[src/rtl/dvs_pkg.sv]
// Shared types for the DVS event path: the decoded event record and the packet decoder states.
package dvs_pkg;

  localparam logic [7:0] DVS_SYNC_BYTE = 8'hA5;

  typedef struct packed {
    logic [7:0] x;
    logic [7:0] y;
    logic       pol;
  } dvs_event_t;

  typedef enum logic [2:0] {HUNT, X, Y, FLAGS, CSUM} dec_state_e;

endpackage

[src/rtl/event_fifo.sv]
// Show-ahead synchronous FIFO of decoded DVS events; the head entry is visible while not empty.
module event_fifo
  import dvs_pkg::*;
#(
  parameter int DEPTH = 4
) (
  input  logic       clk,
  input  logic       rst,
  input  logic       push,
  input  dvs_event_t push_data,
  output logic       full,
  input  logic       pop,
  output dvs_event_t head,
  output logic       empty
);

  localparam int AW = $clog2(DEPTH);

  logic [AW-1:0] wr_ptr_q, wr_ptr_d;
  logic [AW-1:0] rd_ptr_q, rd_ptr_d;
  logic [AW:0]   count_q, count_d;
  dvs_event_t    mem_q [DEPTH];
  logic          do_push, do_pop;

  assign full    = (count_q == (AW+1)'(DEPTH));
  assign empty   = (count_q == '0);
  assign do_pop  = pop && !empty;
  // A full FIFO still accepts a push when the head leaves in the same cycle.
  assign do_push = push && (!full || do_pop);
  assign head    = mem_q[rd_ptr_q];

  // NOTE: every variable gets a default at the top of always_comb so no path leaves it unassigned (no latch).
  always_comb begin
    wr_ptr_d = wr_ptr_q;
    rd_ptr_d = rd_ptr_q;
    count_d  = count_q;
    if (do_push) wr_ptr_d = wr_ptr_q + AW'(1);
    if (do_pop)  rd_ptr_d = rd_ptr_q + AW'(1);
    count_d = count_q + (AW+1)'(do_push) - (AW+1)'(do_pop);
  end

  // NOTE: sequential state uses non-blocking assignments so all flops update from pre-edge values.
  always_ff @(posedge clk) begin
    if (rst) begin
      wr_ptr_q <= '0;
      rd_ptr_q <= '0;
      count_q  <= '0;
    end else begin
      wr_ptr_q <= wr_ptr_d;
      rd_ptr_q <= rd_ptr_d;
      count_q  <= count_d;
    end
  end

  // NOTE: storage is deliberately not reset; validity comes from count_q and the top masks the head when empty.
  always_ff @(posedge clk) begin
    if (do_push) mem_q[wr_ptr_q] <= push_data;
  end

endmodule

[src/rtl/uart_event_decoder.sv]
// Reassembles 5-byte DVS packets from a UART byte stream, validates them and buffers good events.
module uart_event_decoder
  import dvs_pkg::*;
#(
  parameter logic [7:0] SYNC_BYTE    = DVS_SYNC_BYTE,
  parameter int         SENSOR_W     = 128,
  parameter int         SENSOR_H     = 128,
  parameter int         TIMEOUT_CLKS = 2080,
  parameter int         FIFO_DEPTH   = 4,
  parameter int         ERR_CNT_W    = 8
) (
  input  logic                 clk,
  input  logic                 rst,
  input  logic [7:0]           in_data,
  input  logic                 in_valid,
  output logic [7:0]           ev_x,
  output logic [7:0]           ev_y,
  output logic                 ev_pol,
  output logic                 ev_valid,
  input  logic                 ev_ready,
  output logic [ERR_CNT_W-1:0] csum_err,
  output logic [ERR_CNT_W-1:0] frame_err,
  output logic [ERR_CNT_W-1:0] range_err,
  output logic [ERR_CNT_W-1:0] ovf_err
);

  localparam int TW = $clog2(TIMEOUT_CLKS + 1);
  localparam logic [TW-1:0] TIMER_MAX = TW'(TIMEOUT_CLKS - 1);

  dec_state_e           state_q, state_d;
  logic [7:0]           x_q, x_d, y_q, y_d, csum_q, csum_d;
  logic                 pol_q, pol_d;
  logic [TW-1:0]        timer_q, timer_d;
  logic [ERR_CNT_W-1:0] csum_err_q, csum_err_d, frame_err_q, frame_err_d;
  logic [ERR_CNT_W-1:0] range_err_q, range_err_d, ovf_err_q, ovf_err_d;

  logic       timed_out, out_of_range, push, pop;
  logic       inc_csum, inc_frame, inc_range, inc_ovf;
  logic       fifo_full, fifo_empty;
  dvs_event_t fifo_head;

  function automatic logic [ERR_CNT_W-1:0] sat_inc(input logic [ERR_CNT_W-1:0] v, input logic en);
    return (en && (v != '1)) ? v + ERR_CNT_W'(1) : v;
  endfunction

  // Widened compare keeps SENSOR_W/H = 256 meaningful for 8-bit coordinates.
  assign out_of_range = ({1'b0, x_q} >= 9'(SENSOR_W)) || ({1'b0, y_q} >= 9'(SENSOR_H));
  assign timed_out    = (state_q != HUNT) && !in_valid && (timer_q == TIMER_MAX);

  always_comb begin
    state_d   = state_q;
    x_d       = x_q;
    y_d       = y_q;
    pol_d     = pol_q;
    csum_d    = csum_q;
    push      = 1'b0;
    inc_csum  = 1'b0;
    inc_range = 1'b0;
    inc_frame = 1'b0;

    if (in_valid || (state_q == HUNT) || timed_out) timer_d = '0;
    else                                            timer_d = timer_q + TW'(1);

    if (timed_out) begin
      state_d   = HUNT;
      inc_frame = 1'b1;
    end else if (in_valid) begin
      case (state_q)
        HUNT:  if (in_data == SYNC_BYTE) state_d = X;
        X: begin
          x_d     = in_data;
          csum_d  = in_data;
          state_d = Y;
        end
        Y: begin
          y_d     = in_data;
          csum_d  = csum_q ^ in_data;
          state_d = FLAGS;
        end
        FLAGS: begin
          pol_d   = in_data[7];
          csum_d  = csum_q ^ in_data;
          state_d = CSUM;
        end
        CSUM: begin
          state_d = HUNT;
          if (in_data != csum_q) inc_csum  = 1'b1;
          else if (out_of_range) inc_range = 1'b1;
          else                   push      = 1'b1;
        end
        default: state_d = HUNT;
      endcase
    end
  end

  assign pop     = ev_valid && ev_ready;
  assign inc_ovf = push && fifo_full && !pop;

  always_comb begin
    csum_err_d  = sat_inc(csum_err_q,  inc_csum);
    frame_err_d = sat_inc(frame_err_q, inc_frame);
    range_err_d = sat_inc(range_err_q, inc_range);
    ovf_err_d   = sat_inc(ovf_err_q,   inc_ovf);
  end

  always_ff @(posedge clk) begin
    if (rst) begin
      state_q     <= HUNT;
      x_q         <= '0;
      y_q         <= '0;
      pol_q       <= 1'b0;
      csum_q      <= '0;
      timer_q     <= '0;
      csum_err_q  <= '0;
      frame_err_q <= '0;
      range_err_q <= '0;
      ovf_err_q   <= '0;
    end else begin
      state_q     <= state_d;
      x_q         <= x_d;
      y_q         <= y_d;
      pol_q       <= pol_d;
      csum_q      <= csum_d;
      timer_q     <= timer_d;
      csum_err_q  <= csum_err_d;
      frame_err_q <= frame_err_d;
      range_err_q <= range_err_d;
      ovf_err_q   <= ovf_err_d;
    end
  end

  event_fifo #(.DEPTH(FIFO_DEPTH)) u_fifo (
    .clk       (clk),
    .rst       (rst),
    .push      (push),
    .push_data ('{x: x_q, y: y_q, pol: pol_q}),
    .full      (fifo_full),
    .pop       (pop),
    .head      (fifo_head),
    .empty     (fifo_empty)
  );

  assign ev_valid  = !fifo_empty;
  assign ev_x      = fifo_empty ? 8'h00 : fifo_head.x;
  assign ev_y      = fifo_empty ? 8'h00 : fifo_head.y;
  assign ev_pol    = fifo_empty ? 1'b0  : fifo_head.pol;
  assign csum_err  = csum_err_q;
  assign frame_err = frame_err_q;
  assign range_err = range_err_q;
  assign ovf_err   = ovf_err_q;

endmodule

[config.mk]
export PLATFORM = ihp-sg13g2
export DESIGN_NAME = uart_event_decoder
export DESIGN_NICKNAME = d
export VERILOG_FILES = /design/src/rtl/dvs_pkg.sv /design/src/rtl/event_fifo.sv /design/src/rtl/uart_event_decoder.sv
export SDC_FILE = /design/constraint.sdc
export NUM_CORES = 1
export LEC_CHECK = 0
export ABC_AREA = 1
export BUFFER_PORTS_ARGS = -buffer_cell sg13g2_buf_4
export CAP_MARGIN = 30
export CORE_AREA = 20 20 231 234
export CTS_CLUSTER_DIAMETER = 50
export DETAILED_ROUTE_END_ITERATION = 16
export DIE_AREA = 0 0 251 254
export SKIP_LAST_GASP = 1
export SYNTH_ARGS = -nofsm -noshare
export SYNTH_HDL_FRONTEND = slang
export SYNTH_SLANG_ARGS = --single-unit
[constraint.sdc]
create_clock -name clk -period 3.1 [get_ports clk]
set_clock_uncertainty 0.05 [all_clocks]
set_input_delay 0.465 -clock clk [delete_from_list [all_inputs] [get_ports clk]]
set_output_delay 0.465 -clock clk [all_outputs]
set_load 0.05 [all_outputs]
==> metrics.md <==
| Metric | Value |
|---|---|
| Power Density | between 300 and 400 mW/mm² |
| CTS Buf Count | 49 |
| Simple-gate share of the synthesized area | between 20% and 30% |
| Min Tclk post-route | 2150 ps |
| FMAX | around 0.47 GHz |
| Sw power | ~1.0 mW |
| Hpwl dp | 18.6 mm |
| Root Buffer | buf_8 |
| Maximum vdd ir drop | between 4 and 5 mV |
| Final ANT Viol Nets | 0 |
| Final Non-Filler Cells | around 1.1k |
| Worst Path Required | 2580 ps |
| Detail-routed via count per cell | around 5.2 |
| Largest net degree at the start of global routing | 17 |
| Post-synthesis mux area share | 0% |
| Max_slew headroom | 80.8% |
| Clock Power Share | around 41% |
| Post-layout utilization of the core | between 30% and 40% |
| Residual DRC | 0 |
| Critical Path Source Type | flip-flop |
| Reg-to-reg startpoint | csum_q[6]$_SDFFE_PP0P_ |
| Taps Inserted | 0 |
| Arr. time, crit path | ~1600 ps |
| RSZ-0062 raised after global routing | no |
| Syn Inst Count | approximately 830 |
| Inst Count DP | ~1.0k |
| Total gr overflow | 0 |
| IO Pins | between 60 and 70 |
| Setup violators final | 0 |
| WL per Instance | ~22 µm |
| XOR/XNOR Fraction of Synth Area | between 1.5 and 2% |
| Synth cell types | 29 |
| CTS tree | done |
| GRT Total Usage | about 5.1% |
| Worst reg2reg setup slack | ~1200 ps |
| Seq pwr share | between 40 and 50% |
| Area Growth Syn to Fin | 26.5% |
| Htree depth | 5 |
| Layout net count | about 1.1k |
| Critical path class | reg -> out |
| Initial DRC Count | between 200 and 250 |
| Core area | around 0.044 mm² |
| Final WL | between 20 and 25 mm |
| WHS Endpoint | timer_q[0]$_SDFF_PP0_ |
| Max Slew Vio Count | 0 |
| Comb power frac | under 10% |
| Hold path cells | 1 |
| Crit path max fanout | 8 |
| Setup Buffers After CTS | 0 |
| Setup TNS | 0 ps |
| Fin crit share | just under 70% |
| Longest Clk Path Bufs | 3 |
| Initial antenna violation count | 0 |
| FF-to-FF End | u_fifo.mem_q[1][10]$_DFFE_PP_ |
| Antenna diodes | 0 |
| Max_cap viols | 0 |
| Failing checks | max-fanout violations |
| Measured slew at the worst slew-check pin | a little under 500 ps |
| Final hold violations | 0 |
| Switching part of the total power | 19.4% |
| Worst-path clk slew | ~20 ps |
| # hold bufs at CTS | 0 |
| Vias in the first global route | between 6k and 7k |
| GP Congestion | ~0.51 |
| Fraction of layout cells with a size suffix above 1 | a little over an eighth |
| Largest family of logic cells by synthesized area | simple AND/OR/NAND/NOR gates |
| Port Buffers | 61 |
| Cell Area, Synth | around 0.013 mm² |
| Average cell area after synthesis | between 15 and 20 µm² |
| YS warnings | 1 |
| Placed cell areas | about 0.015 mm² |
| Die area | around 0.064 mm² |
| Seq cells post-synth | between 100 and 150 |
| Worst Hold Launch | timer_q[0]$_SDFF_PP0_ |
| Final Cell Area | around 0.017 mm² |
| Worst-skew pair later-pin latency | 360 ps |
| Initial Util | between 20% and 30% |
| Height of the die | about 250 µm |
| Leak Pwr | about 1800 nW |
| Rows | 55 |
| Max-fanout violation count | 1 |
| Reg2Reg Depth | 11 |
| Internal Power | about 4.3 mW |
| First-pass iteration count of the detailed router | 4 |
| First-pass GRT wire length | approximately 38 mm |
| Filler cell count | 2779 |
| Die Wd | ~250 µm |
| Critical Path Sink Type | output pin |
| PnR Total Power | 5.39 mW |
| Run status | complete, but fails checks |
| Worst hold path type | reg -> reg |
| Compound-gate portion of the synthesized area | 14.2% |
| Via count | 5792 |
| Seq/Total Area, Yosys | a little under three fifths |
| # resized after CTS | 0 |
| Clk sinks | 149 |
worst max-delay path: stages, from the launching register on:
cell	delay, ps
dfrbpq_1	210
nor3_1	410
buf_1	240
buf_1	200
a21oi_1	80
buf_4	120
kinds of logic after synthesis:
logic type / after synthesis
AND/OR/NAND/NOR: 323
AO/OA/AOI/OAI: 196
flip-flops: 149
buffers and inverters: 143
XOR/XNOR: 16
other: 1
Yosys cell counts:
master / instances / area share, %
nor3_1: 46 / 3.2
nand2_2: 3 / 0.25
buf_2: 9 / 0.62
nor3_2: 2 / 0.25
a22oi_1: 8 / 0.66
and4_1: 3 / 0.33
inv_2: 4 / 0.22
nand2b_1: 32 / 2.2
nand3_1: 28 / 1.9
nand2_1: 105 / 5.8
o21ai_1: 89 / 6.2
nor2_1: 57 / 3.2
buf_8: 6 / 1.1
a21o_1: 1 / 0.097
dfrbpq_1: 149 / 56
nor4_1: 4 / 0.33
a21oi_1: 85 / 5.9
tiehi: 1 / 0.055
nor2_2: 16 / 1.3
buf_1: 28 / 1.5
and2_1: 3 / 0.21
nor2b_1: 17 / 1.2
and3_1: 3 / 0.29
nand4_1: 2 / 0.17
xnor2_1: 14 / 1.5
xor2_1: 2 / 0.22
a21oi_2: 13 / 1.4
nor2b_2: 2 / 0.19
inv_1: 96 / 4.0
power groups by stage:
stage,combinational (mW),clock (mW),sequential (mW)
after floorplan,0.350,0,2.67
after global placement,0.513,0,2.68
after detailed placement,0.516,0,2.68
after CTS,0.520,2.25,2.66
after global routing,0.574,2.34,2.66
final,0.514,2.22,2.66
cell type report:
| cell class | instances | area, µm² | area share, % |
|---|---|---|---|
| clock inverter | 11 | 59.9 | 0.361 |
| sequential | 149 | 7300 | 44.0 |
| clock buffer | 49 | 1500 | 9.07 |
| timing repair buffer | 112 | 1260 | 7.58 |
| inverter | 100 | 552 | 3.33 |
| tie | 149 | 1080 | 6.52 |
| multi-input combinational | 535 | 4830 | 29.1 |
how the worst max path moves through the flow:
stage / from / to / slack (ps) / depth (start not counted)
after floorplan: in_data[3] / u_fifo.mem_q[1][10]$_DFFE_PP_ / 1400 / 11
after global routing: u_fifo.count_q[0]$_SDFF_PP0_ / ev_y[2] / 750 / 5
after CTS: u_fifo.count_q[0]$_SDFF_PP0_ / ev_y[0] / 870 / 5
after detailed placement: in_data[6] / u_fifo.mem_q[1][10]$_DFFE_PP_ / 850 / 12
after global placement: in_data[1] / u_fifo.mem_q[1][9]$_DFFE_PP_ / 900 / 12
final: u_fifo.count_q[0]$_SDFF_PP0_ / ev_y[1] / 950 / 5
cells in the final DEF (no fill, tap or decap), types with 8 or more instances in the layout:
cell type / synthesis / final
buf_1: 28 / 50
nor2b_1: 17 / 17
buf_4: 0 / 61
buf_8: 6 / 33
a21oi_1: 85 / 85
nor3_1: 46 / 46
a22oi_1: 8 / 8
nand3_1: 28 / 28
xnor2_1: 14 / 14
buf_16: 0 / 16
nand2b_1: 32 / 32
nor2_2: 16 / 16
inv_1: 96 / 107
o21ai_1: 89 / 89
dfrbpq_1: 149 / 149
nand2_1: 105 / 105
nor2_1: 57 / 57
tiehi: 1 / 149
a21oi_2: 13 / 13
per-layer routing:
metal / part of all wire [%] / vias up / track usage [%] / wire length [µm]
Metal1: - / 3214 / - / -
Metal2: 52 / 2520 / 11.8 / 12300
Metal3: 47 / 56 / 8.74 / 11100
Metal4: 1.4 / 2 / 0.0404 / 335
Metal5: 0.11 / - / 0 / 25
flip-flops by register name (all words and copies together) (netlist names), 2 cells and up, named ones only:
| signal | flops |
|---|---|
| csum_err | 8 |
| u_fifo.rd_ptr_q | 2 |
| u_fifo.mem_q | 68 |
| u_fifo.count_q | 3 |
| csum_q | 8 |
| state_q | 3 |
| timer_q | 12 |
| y_q | 8 |
| frame_err | 8 |
| u_fifo.wr_ptr_q | 2 |
| ovf_err | 8 |
| range_err | 8 |
| x_q | 8 |
stage by stage:
step,hold WS [ps],setup slack [ps]
after floorplan,196,1400
after global placement,211,901
after detailed placement,210,850
after CTS,219,874
after global routing,238,751
final,216,953
Power figures use the tool's default switching activity.
